### src/rtl/sound_pkg.sv
// Shared definitions for the sound controller channels.
// Holds the CH4 register addresses, the CH4 frequency divisor table,
// frame-sequencer step masks, register field layouts and the CH4
// frequency-timer reload helper.
package sound_pkg;

    localparam logic [15:0] NR41_ADDR = 16'hFF20;
    localparam logic [15:0] NR42_ADDR = 16'hFF21;
    localparam logic [15:0] NR43_ADDR = 16'hFF22;
    localparam logic [15:0] NR44_ADDR = 16'hFF23;

    // A set bit n means the frame sequencer emits that clock on step n.
    localparam logic [7:0] LEN_STEPS = 8'b0101_0101;
    localparam logic [7:0] ENV_STEPS = 8'b1000_0000;

    localparam logic [6:0] CH4_DIVISOR [0:7] = '{
        7'd8, 7'd16, 7'd32, 7'd48, 7'd64, 7'd80, 7'd96, 7'd112
    };

    // NR42: envelope control.
    typedef struct packed {
        logic [3:0] vol;
        logic       env_up;
        logic [2:0] period;
    } nr42_t;

    // NR43: polynomial counter control.
    typedef struct packed {
        logic [3:0] shift;
        logic       width7;
        logic [2:0] div_code;
    } nr43_t;

    // Largest reload is 112 << 13, which fits in 20 bits. Shift codes 14
    // and 15 stop the timer, so their reload value is never consumed.
    function automatic logic [19:0] ch4_freq_reload(input logic [2:0] div_code,
                                                    input logic [3:0] shift);
        if (shift >= 4'd14) return 20'd0;
        return 20'(CH4_DIVISOR[div_code]) << shift;
    endfunction

endpackage

### src/rtl/sound_ctlr_ch4_regs_if.sv
// CPU register bus for the CH4 front-end.
//   write_enable : one-cycle write strobe
//   addr         : CPU address
//   wdata        : write data
//   rdata        : combinational read data for addr
interface sound_ctlr_ch4_regs_if;
    logic        write_enable;
    logic [15:0] addr;
    logic [7:0]  wdata;
    logic [7:0]  rdata;

    modport master (output write_enable, addr, wdata, input rdata);
    modport slave  (input write_enable, addr, wdata, output rdata);
endinterface

### src/rtl/sound_frame_sequencer.sv
// Frame sequencer shared by the sound channels.
// Divides iClock by FS_DIV and walks an 8-step sequence; emits one-cycle
// length and envelope clock pulses on the steps selected by the masks.
//   iClock  : system clock
//   iReset  : asynchronous active-low reset
//   oLenClk : length-counter clock pulse (steps 0,2,4,6)
//   oEnvClk : envelope clock pulse (step 7)
module sound_frame_sequencer
    import sound_pkg::*;
#(
    parameter int FS_DIV = 8192,
    parameter int FS_W   = 13
) (
    input  logic iClock,
    input  logic iReset,
    output logic oLenClk,
    output logic oEnvClk
);

    logic [FS_W-1:0] prescaler;
    logic [2:0]      step;
    logic            wrap;

    assign wrap = (prescaler == FS_W'(FS_DIV - 1));

    // NOTE: sequential state uses non-blocking assignments so every register
    // samples pre-edge values, independent of statement order.
    always_ff @(posedge iClock or negedge iReset) begin
        if (!iReset) begin
            prescaler <= '0;
            step      <= 3'd0;
            oLenClk   <= 1'b0;
            oEnvClk   <= 1'b0;
        end else begin
            // The pulse belongs to the step that is ending on this wrap.
            oLenClk <= wrap && LEN_STEPS[step];
            oEnvClk <= wrap && ENV_STEPS[step];
            if (wrap) begin
                prescaler <= '0;
                step      <= step + 3'd1;
            end else begin
                prescaler <= prescaler + FS_W'(1);
            end
        end
    end

endmodule

### src/rtl/sound_ctlr_ch4_regs.sv
// Sound channel 4 (noise) register and timing front-end.
// Decodes NR41..NR44, runs length/envelope/frequency timers, drives the
// noise LFSR step/reload strobes and produces the registered 4-bit sample.
//   iClock      : system clock
//   iReset      : asynchronous active-low reset
//   bus         : CPU register bus (slave side, combinational read data)
//   iLfsrBit    : current LFSR output bit
//   oLfsrStep   : one-cycle pulse, shift the LFSR
//   oLfsrReload : one-cycle pulse on trigger, LFSR reloads to all ones
//   oLfsrWidth7 : 7-bit LFSR mode select
//   oSample     : channel amplitude 0..15
//   oActive     : channel-on status
module sound_ctlr_ch4_regs
    import sound_pkg::*;
#(
    parameter int FS_DIV = 8192,
    parameter int FS_W   = 13
) (
    input  logic                       iClock,
    input  logic                       iReset,
    sound_ctlr_ch4_regs_if.slave       bus,
    input  logic                       iLfsrBit,
    output logic                       oLfsrStep,
    output logic                       oLfsrReload,
    output logic                       oLfsrWidth7,
    output logic [3:0]                 oSample,
    output logic                       oActive
);

    nr42_t       nr42;
    nr43_t       nr43;
    logic        len_en;
    logic [6:0]  length;
    logic [3:0]  vol;
    logic [3:0]  vol_next;
    logic [2:0]  env_timer;
    logic [19:0] freq_timer;
    logic [19:0] freq_reload;
    logic        len_clk;
    logic        env_clk;

    logic wr_nr41, wr_nr42, wr_nr43, wr_nr44;
    logic trigger, dac_on, freq_hold, len_tick;

    sound_frame_sequencer #(.FS_DIV(FS_DIV), .FS_W(FS_W)) u_fs (
        .iClock  (iClock),
        .iReset  (iReset),
        .oLenClk (len_clk),
        .oEnvClk (env_clk)
    );

    assign wr_nr41     = bus.write_enable && (bus.addr == NR41_ADDR);
    assign wr_nr42     = bus.write_enable && (bus.addr == NR42_ADDR);
    assign wr_nr43     = bus.write_enable && (bus.addr == NR43_ADDR);
    assign wr_nr44     = bus.write_enable && (bus.addr == NR44_ADDR);
    assign trigger     = wr_nr44 && bus.wdata[7];
    assign dac_on      = (nr42.vol != 4'd0) || nr42.env_up;
    assign freq_hold   = (nr43.shift >= 4'd14);
    assign freq_reload = ch4_freq_reload(nr43.div_code, nr43.shift);
    assign oLfsrWidth7 = nr43.width7;
    // A coinciding NR41 write or trigger overrides the length clock.
    assign len_tick    = len_clk && len_en && (length != 7'd0) && !wr_nr41 && !trigger;

    // NOTE: every always_comb output gets a default first so no path can
    // leave it unassigned and infer a latch.
    always_comb begin
        bus.rdata = 8'hFF;
        case (bus.addr)
            NR42_ADDR: bus.rdata = nr42;
            NR43_ADDR: bus.rdata = nr43;
            NR44_ADDR: bus.rdata = {1'b1, len_en, 6'h3F};
            default:   bus.rdata = 8'hFF;
        endcase
    end

    always_comb begin
        vol_next = vol;
        if (nr42.env_up && (vol != 4'd15))       vol_next = vol + 4'd1;
        else if (!nr42.env_up && (vol != 4'd0))  vol_next = vol - 4'd1;
    end

    always_ff @(posedge iClock or negedge iReset) begin
        if (!iReset) begin
            nr42        <= '0;
            nr43        <= '0;
            len_en      <= 1'b0;
            length      <= 7'd0;
            oActive     <= 1'b0;
            vol         <= 4'd0;
            env_timer   <= 3'd0;
            freq_timer  <= 20'd0;
            oLfsrStep   <= 1'b0;
            oLfsrReload <= 1'b0;
            oSample     <= 4'd0;
        end else begin
            if (wr_nr42) nr42   <= nr42_t'(bus.wdata);
            if (wr_nr43) nr43   <= nr43_t'(bus.wdata);
            if (wr_nr44) len_en <= bus.wdata[6];

            // Length counter
            if (wr_nr41)                          length <= 7'd64 - {1'b0, bus.wdata[5:0]};
            else if (trigger && length == 7'd0)   length <= 7'd64;
            else if (len_tick)                    length <= length - 7'd1;

            // Channel status: a DAC-off write kills the channel at once.
            if (trigger)                                   oActive <= dac_on;
            else if (wr_nr42 && bus.wdata[7:3] == 5'd0)    oActive <= 1'b0;
            else if (len_tick && length == 7'd1)           oActive <= 1'b0;

            // Envelope: an NR42 write in the same cycle as the envelope
            // clock leaves the current volume untouched.
            if (trigger) begin
                vol       <= nr42.vol;
                env_timer <= nr42.period;
            end else if (env_clk && !wr_nr42 && nr42.period != 3'd0) begin
                if (env_timer <= 3'd1) begin
                    env_timer <= nr42.period;
                    vol       <= vol_next;
                end else begin
                    env_timer <= env_timer - 3'd1;
                end
            end

            // Frequency timer: zero means idle until the first trigger.
            oLfsrStep   <= 1'b0;
            oLfsrReload <= trigger;
            if (trigger) begin
                freq_timer <= freq_reload;
            end else if (!freq_hold && freq_timer != 20'd0) begin
                if (freq_timer == 20'd1) begin
                    freq_timer <= freq_reload;
                    oLfsrStep  <= 1'b1;
                end else begin
                    freq_timer <= freq_timer - 20'd1;
                end
            end

            oSample <= (oActive && !iLfsrBit) ? vol : 4'd0;
        end
    end

endmodule

### src/flat_wrapper.sv
// flat-port wrapper written by rule: the top's interface ports become plain ports
module sound_ctlr_ch4_regs_flat import sound_pkg::*;
#(
    parameter int FS_DIV = 8192,
    parameter int FS_W   = 13
)
  (iClock, iReset, iLfsrBit, oLfsrStep, oLfsrReload, oLfsrWidth7, oSample, oActive, bus_write_enable, bus_addr, bus_wdata, bus_rdata);
  sound_ctlr_ch4_regs_if bus_i ();
  input  logic iClock;
  input  logic iReset;
  input  logic iLfsrBit;
  output logic oLfsrStep;
  output logic oLfsrReload;
  output logic oLfsrWidth7;
  output logic [3:0] oSample;
  output logic oActive;
  input wire logic [$bits(bus_i.write_enable)-1:0] bus_write_enable;
  input wire logic [$bits(bus_i.addr)-1:0] bus_addr;
  input wire logic [$bits(bus_i.wdata)-1:0] bus_wdata;
  output wire logic [$bits(bus_i.rdata)-1:0] bus_rdata;
  assign bus_i.write_enable = bus_write_enable;
  assign bus_i.addr = bus_addr;
  assign bus_i.wdata = bus_wdata;
  assign bus_rdata = bus_i.rdata;
  sound_ctlr_ch4_regs #(.FS_DIV(FS_DIV), .FS_W(FS_W)) u_core (.iClock(iClock), .iReset(iReset), .bus(bus_i), .iLfsrBit(iLfsrBit), .oLfsrStep(oLfsrStep), .oLfsrReload(oLfsrReload), .oLfsrWidth7(oLfsrWidth7), .oSample(oSample), .oActive(oActive));
endmodule
### config.mk
export PLATFORM = ihp-sg13g2
export DESIGN_NAME = sound_ctlr_ch4_regs_flat
export DESIGN_NICKNAME = d
export VERILOG_FILES = /design/src/rtl/sound_pkg.sv /design/src/rtl/sound_ctlr_ch4_regs_if.sv /design/src/rtl/sound_frame_sequencer.sv /design/src/rtl/sound_ctlr_ch4_regs.sv /design/src/flat_wrapper.sv
export SDC_FILE = /design/constraint.sdc
export NUM_CORES = 1
export LEC_CHECK = 0
export ABC_AREA = 1
export BUFFER_PORTS_ARGS = -buffer_cell sg13g2_buf_2
export CAP_MARGIN = 20
export CORE_MARGIN = 17
export CORE_UTILIZATION = 61
export CTS_BUF_LIST = sg13g2_buf_16
export CTS_CLUSTER_DIAMETER = 200
export CTS_CLUSTER_SIZE = 5
export DETAILED_ROUTE_END_ITERATION = 8
export GPL_ROUTABILITY_DRIVEN = 0
export PLACE_DENSITY = 0.83
export SYNTH_ARGS = -nofsm -noshare
export SYNTH_HDL_FRONTEND = slang
export SYNTH_HIERARCHICAL = 1
export SYNTH_SLANG_ARGS = --single-unit
### constraint.sdc
create_clock -name iClock -period 2.4 [get_ports iClock]
set_clock_uncertainty 0.05 [all_clocks]
set_input_delay 0.36 -clock iClock [delete_from_list [all_inputs] [get_ports iClock]]
set_output_delay 0.36 -clock iClock [all_outputs]
set_load 0.05 [all_outputs]
==> results of run 1 <==
## sequential cells by signal, indices dropped and copies added (netlist names)
name                   flops
u_core/u_fs/prescaler     13
u_core/length              7
u_core/oLfsrStep           1
u_core/nr43                7
u_core/oLfsrReload         1
u_core/oSample             4
u_core/env_timer           3
u_core/nr42                8
u_core/u_fs/oEnvClk        1
u_core/len_en              1
u_core/u_fs/oLenClk        1
u_core/u_fs/step           3
u_core/vol                 4
u_core/oActive             1
u_core/oLfsrWidth7         1
u_core/freq_timer         20
## synthesized netlist by cell type, drive strengths merged
master / n / area, um^2
xnor2: 17 / 247
or2: 1 / 9.07
dfrbpq: 76 / 3720
nor2: 64 / 497
a22oi: 14 / 152
o21ai: 43 / 390
and3: 1 / 12.7
nor2b: 9 / 85.3
nand4: 8 / 87.1
nand3b: 3 / 38.1
and2: 2 / 18.1
buf: 19 / 192
inv: 81 / 454
nand2: 150 / 1140
xor2: 6 / 87.1
nor3: 28 / 283
nand3: 53 / 481
nor4: 3 / 32.7
or4: 1 / 14.5
a21oi: 32 / 301
a21o: 2 / 25.4
nand2b: 8 / 72.6
## critical path, cell delays in order
cell	delay, ns
buf_2	0.06
nand2_2	0.07
nor2_2	0.08
nand3_1	0.24
nor2_2	0.15
nor2_1	0.09
nor2_1	0.25
nand2_1	0.16
buf_2	0.17
## logic make-up (layout without fill, tap and decap cells)
logic type	count (synthesis)	count (layout)
compound gates	91	91
xor+xnor	23	23
buf+inv	100	176
flops	76	76
simple gates	331	331
## final timing paths
kind                                                          from                                   to  slack [ns]  cells after the start
worst max-delay path                                  bus_addr[12]                         bus_rdata[5]        0.36                      9
worst max register to register    u_core/freq_timer[8]$_DFFE_PN0P_     u_core/freq_timer[5]$_DFFE_PN0P_        0.71                     11
worst min-delay path            u_core/u_fs/prescaler[0]$_DFF_PN0_   u_core/u_fs/prescaler[0]$_DFF_PN0_        0.23                      1
max in group asynchronous                                   iReset         u_core/length[0]$_DFFE_PN0P_        1.29                      4
min in group asynchronous                                   iReset  u_core/u_fs/prescaler[11]$_DFF_PN0_        0.45                      2
worst min register to register  u_core/u_fs/prescaler[0]$_DFF_PN0_   u_core/u_fs/prescaler[0]$_DFF_PN0_        0.23                      1
## through the flow
step / hold WS [ns] / power [uW]
5_1_grt: 0.233 / 3340
4_1_cts: 0.223 / 3280
6_report: 0.230 / 3270
2_1_floorplan: 0.206 / 1790
3_5_place_dp: 0.224 / 1840
3_3_place_gp: 0.218 / 1830
## routing by layer
layer | part of all wire | routed length [um] | global-route usage
Metal5 | 0.0023 | 36 | 0
Metal4 | 0.060 | 943 | 0.00284
Metal3 | 0.41 | 6470 | 0.144
Metal2 | 0.52 | 8230 | 0.257
## final cells by class
class	instances	area, um^2	area share
inverters	81	454	0.0474
multi-input cells	445	3980	0.416
repair buffers	74	615	0.0643
flip-flops and latches	76	3720	0.389
clock inverters	4	21.8	0.00228
clock buffers	17	771	0.0806
## power by group through the flow
stage | Sequential (uW) | Combinational (uW) | Clock, uW
after floorplan | 1740 | 45.6 | 0
after global placement | 1750 | 89.7 | 0
after detailed placement | 1750 | 94.7 | 0
after CTS | 1730 | 95.3 | 1460
after global routing | 1730 | 108 | 1500
final | 1730 | 96.2 | 1440
## placed cells by master, fill, tap and decap left out, drive strengths merged, types with 2 or more instances in the layout
cell type    n
nand2      150
a21oi       32
nor2b        9
nand3       53
a21o         2
nor3        28
nor2        64
inv         85
and2         2
xnor2       17
o21ai       43
a22oi       14
xor2         6
buf         91
nor4         3
dfrbpq      76
nand3b       3
nand4        8
nand2b       8
==> flow_summary_export.csv, run 1 <==
group,metric,value,unit
clock_network,hold_buffers,0,
synthesis,synth-simple-area-share,0.332,
clock_network,root_buffer,"buf_16",
sta,fin_crit,2.04,ns
synthesis,synth_nets,649,
clock_network,clk_pin_slew_worst_paths,0.02,ns
worst_setup_path,cp-end-kind,"output port",
worst_setup_path,crit_type,"input pin to output port",
sta,worst_slack,0.362,ns
synthesis,yosysUniqueCellTypes,32,
detailed_routing,wire_per_inst,22.5,um
placement,dp.cells,676,
sta,finalSetupViolations,0,
sta,drv_fanout,1,
clock_network,h-tree-depth,4,
worst_setup_path,crit_path_max_fanout,7,
synthesis,ys_warn_count,5,
sta,fmax,491,MHz
detailed_routing,via_count,4430,
power_and_ir_drop,p_leak,0.284,uW
floorplan,coreArea,13200,um^2
sta,hold_viol_final,0,
floorplan,fp.dieArea,22800,um^2
run,drv_cap,0,
clock_network,ctsLongestPathBuffers,2,
power_and_ir_drop,power_frac_seq,0.530,
cells_and_area,fin_nets,723,
cells_and_area,syn_to_final_growth,14.6,%
detailed_routing,finalWirelength,15.7,mm
synthesis,netlist_area,8350,um^2
grt,grt_pass1_wl,25.4,mm
clock_network,cts_tree,"built",
floorplan,initial_core_util,0.631,
worst_setup_path,cp_data_arrival_time,1.63,ns
power_and_ir_drop,powerDensity,342,nW/um^2
power_and_ir_drop,p_switching,483,uW
sta,worstMarginPinSlew,0.381,ns
placement,placed_cell_area,8770,um^2
worst_setup_path,cp_data_required_time,1.99,ns
power_and_ir_drop,sw_frac_of_total,0.148,
sta,final.setup.tns,0,ns
outcome,violations,"max-fanout violations",
grt,grt_usage,0.0977,
grt,antenna_found_initial,0,
floorplan,io_pins,44,
detailed_routing,dr.pass1.iters,4,
floorplan,taps,0,
clock_network,cts_sinks,76,
power_and_ir_drop,pwr-share-clk,0.440,
placement,pre_cts_ws,0.363,ns
placement,dp_hpwl,12.3,mm
synthesis,ys_seq_elements,76,
worst_setup_path,start_kind,"input pin",
cells_and_area,fin_util,0.723,
sta,rsz0062_at_grt,"false",
synthesis,synth_compound_area_frac,0.104,
synthesis,muxShareOfSynthArea,0,
grt,grt.overflow.total,0,
cells_and_area,fin_cells,697,
floorplan,dieHeight,151,um
synthesis,syn-mean-instance-area,13.4,um^2
clock_network,clk-insertion-delay-late,0.21,ns
synthesis,synth_comb_area_leader,"simple AND/OR/NAND/NOR gates",
power_and_ir_drop,ir_drop,6.91,mV
outcome,status,"finished with violations",
cells_and_area,final_area,9560,um^2
grt,grt_max_degree,17,
detailed_routing,routed_via_density,6.36,
clock_network,cts_buffers,17,
cells_and_area,drive_gt1_frac,0.138,
floorplan,die_w,151,um
floorplan,rows,30,
grt,grt_pass1_vias,4190,
sta,slew_violations,0,
clock_network,postCtsSetupBuffers,0,
detailed_routing,route.antenna.remaining_nets,0,
power_and_ir_drop,power.internal,2780,uW
synthesis,syn_inst,621,
placement,port_buffers,43,
cells_and_area,n_fill_cell,636,
detailed_routing,drc,0,
clock_network,ctsResizeCount,0,
cells_and_area,diodes,0,
power_and_ir_drop,combPwrFrac,0.029,
sta,finalCritPeriodShare,0.849,
synthesis,synth-xor-area-share,0.0400,
synthesis,synth_seq_area_share,0.446,
sta,maxSlewHeadroom,0.848,
detailed_routing,drtIter0Drc,355,
min_path,hold_path_class,"register to register",
Power figures use the tool's default switching activity.
==> inputs of run 2 (changes only) <==
Settings changed: ABC_AREA 1 to 0, CORE_UTILIZATION 61 to 60, PLACE_DENSITY 0.83 to 0.82.
Clock period 2.4 ns to 2 ns, I/O delays scaled along.
==> run 2 against run 1 <==
  * The flow still finishes with violations (max-fanout violations)
  * First-iteration DRC count down 12%
  * Die area about the same
  * Cell count down 17%
  * Global-route usage down 0.14 points
  * Synthesized cell count down 17%
  * Sequential power up 18%
  * Clock power up 20%
  * Power up 18%
  * Design area down 2.3%
  * Utilization down 1.7 points
  * Sequential share of layout area up 0.93 points
==> flow_summary_export.csv, run 2 <==
group,metric,value,unit
power_and_ir_drop,powerDensity,412,nW/um^2
cells_and_area,n_fill_cell,576,
grt,grt_max_degree,17,
worst_setup_path,start_kind,"input pin",
worst_setup_path,cp_data_arrival_time,1.47,ns
power_and_ir_drop,pwr-share-clk,0.449,
sta,fin_crit,1.82,ns
cells_and_area,reg_top3,"u_core/freq_timer: 20 flops, u_core/u_fs/prescaler: 13 flops, u_core/nr42: 8 flops",
worst_setup_path,cp_data_required_time,1.65,ns
detailed_routing,drtIter0Drc,311,
synthesis,synth_seq_area_share,0.453,
sta,rsz0062_at_grt,"false",
clock_network,clk-insertion-delay-late,0.22,ns
sta,drv_fanout,1,
worst_setup_path,cp-end-kind,"output port",
synthesis,yosysUniqueCellTypes,37,
worst_setup_path,reg2reg_slack,0.29,ns
sta,maxSlewHeadroom,0.834,
detailed_routing,drc,0,
grt,grt.overflow.total,0,
power_and_ir_drop,sw_frac_of_total,0.145,
synthesis,synth_most_common_cell,"dfrbpq_1",
clock_network,cts_buffers,17,
worst_setup_path,reg2regPathDepth,7,
power_and_ir_drop,p_switching,558,uW
floorplan,fp.dieArea,22800,um^2
worst_setup_path,worst_path_max_delay_cell,"nand4_1",
floorplan,io_pins,44,
sta,fmax,550,MHz
synthesis,ys_seq_elements,76,
cells_and_area,fin_nets,605,
clock_network,hold_buffers,0,
cells_and_area,drive_gt1_frac,0.131,
min_path,holdPathStages,1,
min_path,hold_start,"u_core/u_fs/prescaler[3]$_DFF_PN0_",
worst_setup_path,cpPeakStageDelay,0.26,ns
synthesis,synth_top_area_frac,0.453,
cells_and_area,layout_common_cells,"dfrbpq_1, o21ai_1, buf_2, nand2_1, nor2_1",
clock_network,cts_sinks,76,
detailed_routing,wire_per_inst,26.1,um
sta,finalSetupViolations,0,
cells_and_area,diodes,0,
sta,slew_violations,0,
cells_and_area,multi_input_area,4060,um^2
worst_setup_path,reg2reg_to,"u_core/freq_timer[19]$_DFFE_PN0P_",
clock_network,h-tree-depth,4,
outcome,violations,"max-fanout violations",
power_and_ir_drop,combPwrFrac,0.022,
floorplan,coreArea,13200,um^2
min_path,hold_path_end,"u_core/u_fs/prescaler[3]$_DFF_PN0_",
synthesis,syn-mean-instance-area,16.0,um^2
clock_network,ctsResizeCount,0,
cells_and_area,seq_area,3720,um^2
grt,grt_pass1_wl,25.0,mm
sta,hold_viol_final,0,
cells_and_area,top_register,"u_core/freq_timer",
synthesis,synth_nets,542,
min_path,hold_path_class,"register to register",
clock_network,clk_pin_slew_worst_paths,0.02,ns
sta,final.setup.tns,0,ns
grt,grt_pass1_vias,3919,
worst_setup_path,crit_type,"input pin to output port",
floorplan,die_w,151,um
sta,finalCritPeriodShare,0.910,
synthesis,ys.flop_type,"dfrbpq_1",
placement,dp.cells,558,
detailed_routing,via_count,3952,
synthesis,netlist_area,8210,um^2
worst_setup_path,critPathBufInv,3,
power_and_ir_drop,ir_drop,5.63,mV
worst_setup_path,crit_chain,"buf_2 > nor2b_1 > nand4_1 > nor2_1 > buf_1 > o21ai_1 > buf_2",
detailed_routing,route.antenna.remaining_nets,0,
power_and_ir_drop,power.internal,3290,uW
worst_setup_path,crit_path_max_fanout,8,
worst_setup_path,r2r_start,"u_core/freq_timer[9]$_DFFE_PN0P_",
synthesis,synth_common_cells,"dfrbpq_1, o21ai_1, nand2_1",
synthesis,yosys.area.top_type,"dfrbpq_1",
cells_and_area,fin_cells,579,
power_and_ir_drop,power_frac_seq,0.530,
sta,worstMarginPinSlew,0.416,ns
detailed_routing,routed_via_density,6.83,
cells_and_area,layout_commonest_cell,"dfrbpq_1",
synthesis,syn_inst,514,
worst_setup_path,cpMostUsedCell,"buf_2",
detailed_routing,finalWirelength,15.1,mm
floorplan,rows,30,
clock_network,root_buffer,"buf_16",
cells_and_area,final_area,9340,um^2
floorplan,dieHeight,151,um
clock_network,ctsLongestPathBuffers,2,
floorplan,taps,0,
placement,placed_cell_area,8550,um^2
cells_and_area,syn_to_final_growth,13.7,%
outcome,status,"finished with violations",
floorplan,initial_core_util,0.621,
synthesis,ys_warn_count,5,
placement,port_buffers,43,
worst_setup_path,cpLargestDelayFamily,"simple AND/OR/NAND/NOR gates",
cells_and_area,largest_reg_flops,20,
power_and_ir_drop,p_leak,0.311,uW
clock_network,postCtsSetupBuffers,0,
detailed_routing,dr.pass1.iters,4,
synthesis,synthTopCellsByArea,"dfrbpq_1, mux2_1, o21ai_1, nand3_1, nand2_1",
grt,grt_usage,0.0963,
grt,antenna_found_initial,0,
run,drv_cap,0,
clock_network,cts_tree,"built",
placement,dp_hpwl,11.4,mm
## run 2: cell count changes after synthesis, moves of 8 or more
cell      before  now
inv_1         76   18
nor3_1        24   14
nand2_1      135   41
buf_1         12   23
nor2_2         9    1
nand2_2       15    2
nand3_1       53   33
nor2b_1        8   17
a21oi_1       30   18
nor2_1        55   40
mux2_1         0   30
and2_1         2   17
nand3b_1       3   13
## run 2: through the flow
stage | hold slack [ns] | utilization | worst slack [ns] | power, uW
floorplan | 0.209 | - | 0.521 | 2080
global placement | 0.221 | 0.646 | 0.246 | 2130
detailed placement | 0.227 | 0.646 | 0.177 | 2140
CTS | 0.236 | 0.706 | 0.225 | 3870
global route | 0.242 | 0.706 | 0.0857 | 3940
finish | 0.231 | 0.706 | 0.181 | 3850
## run 2: worst reg2reg max path: stages, from the launching register on
cell and delay (ns):
dfrbpq_1 0.21, nor4_2 0.29, nand3_1 0.24, nand2b_1 0.23
buf_1 0.17, nand2_2 0.11, nand4_1 0.19, o21ai_1 0.08
## run 2: logic make-up (layout without fill, tap and decap cells)
| logic type | Yosys count | after routing | synth area share |
|---|---|---|---|
| AND/OR/NAND/NOR | 244 | 244 | 0.283 |
| XOR/XNOR | 24 | 24 | 0.0424 |
| AO/OA/AOI/OAI | 85 | 85 | 0.102 |
| multiplexers | 30 | 30 | 0.0663 |
| buffers and inverters | 55 | 120 | 0.0530 |
| flip-flops | 76 | 76 | 0.453 |
## run 2: power by group through the flow
stage	clock network, uW	logic, uW	registers [uW]
detailed placement	0	82.3	2050
global placement	0	80.6	2050
finish	1730	83.5	2040
CTS	1750	83.9	2040
global route	1810	93.4	2040
floorplan	0	29.5	2050
## run 2: area by class of cell
type,instances,share of cell area
repair buffers,80,0.0709
flip-flops and latches,76,0.399
clock inverters,4,0.00233
inverters,19,0.0113
multi-input cells,383,0.434
clock buffers,17,0.0826
## run 2: worst max path at each step
stage / depth (start not counted) / slack (ns) / from / end
after floorplan: 6 / 0.52 / bus_addr[15] / bus_rdata[0]
after global placement: 7 / 0.25 / bus_addr[11] / u_core/freq_timer[4]$_DFFE_PN0P_
after detailed placement: 7 / 0.18 / bus_addr[5] / u_core/length[3]$_DFFE_PN0P_
after CTS: 7 / 0.23 / bus_addr[5] / bus_rdata[2]
after global routing: 7 / 0.09 / bus_addr[5] / bus_rdata[2]
final: 7 / 0.18 / bus_addr[5] / bus_rdata[2]
## run 2: layer usage
metal	vias up	GRT usage	wire length (um)
Metal3	132	0.136	6090
Metal2	1825	0.262	8350
Metal5	-	0	54
Metal1	1991	-	-
Metal4	4	0.00223	616
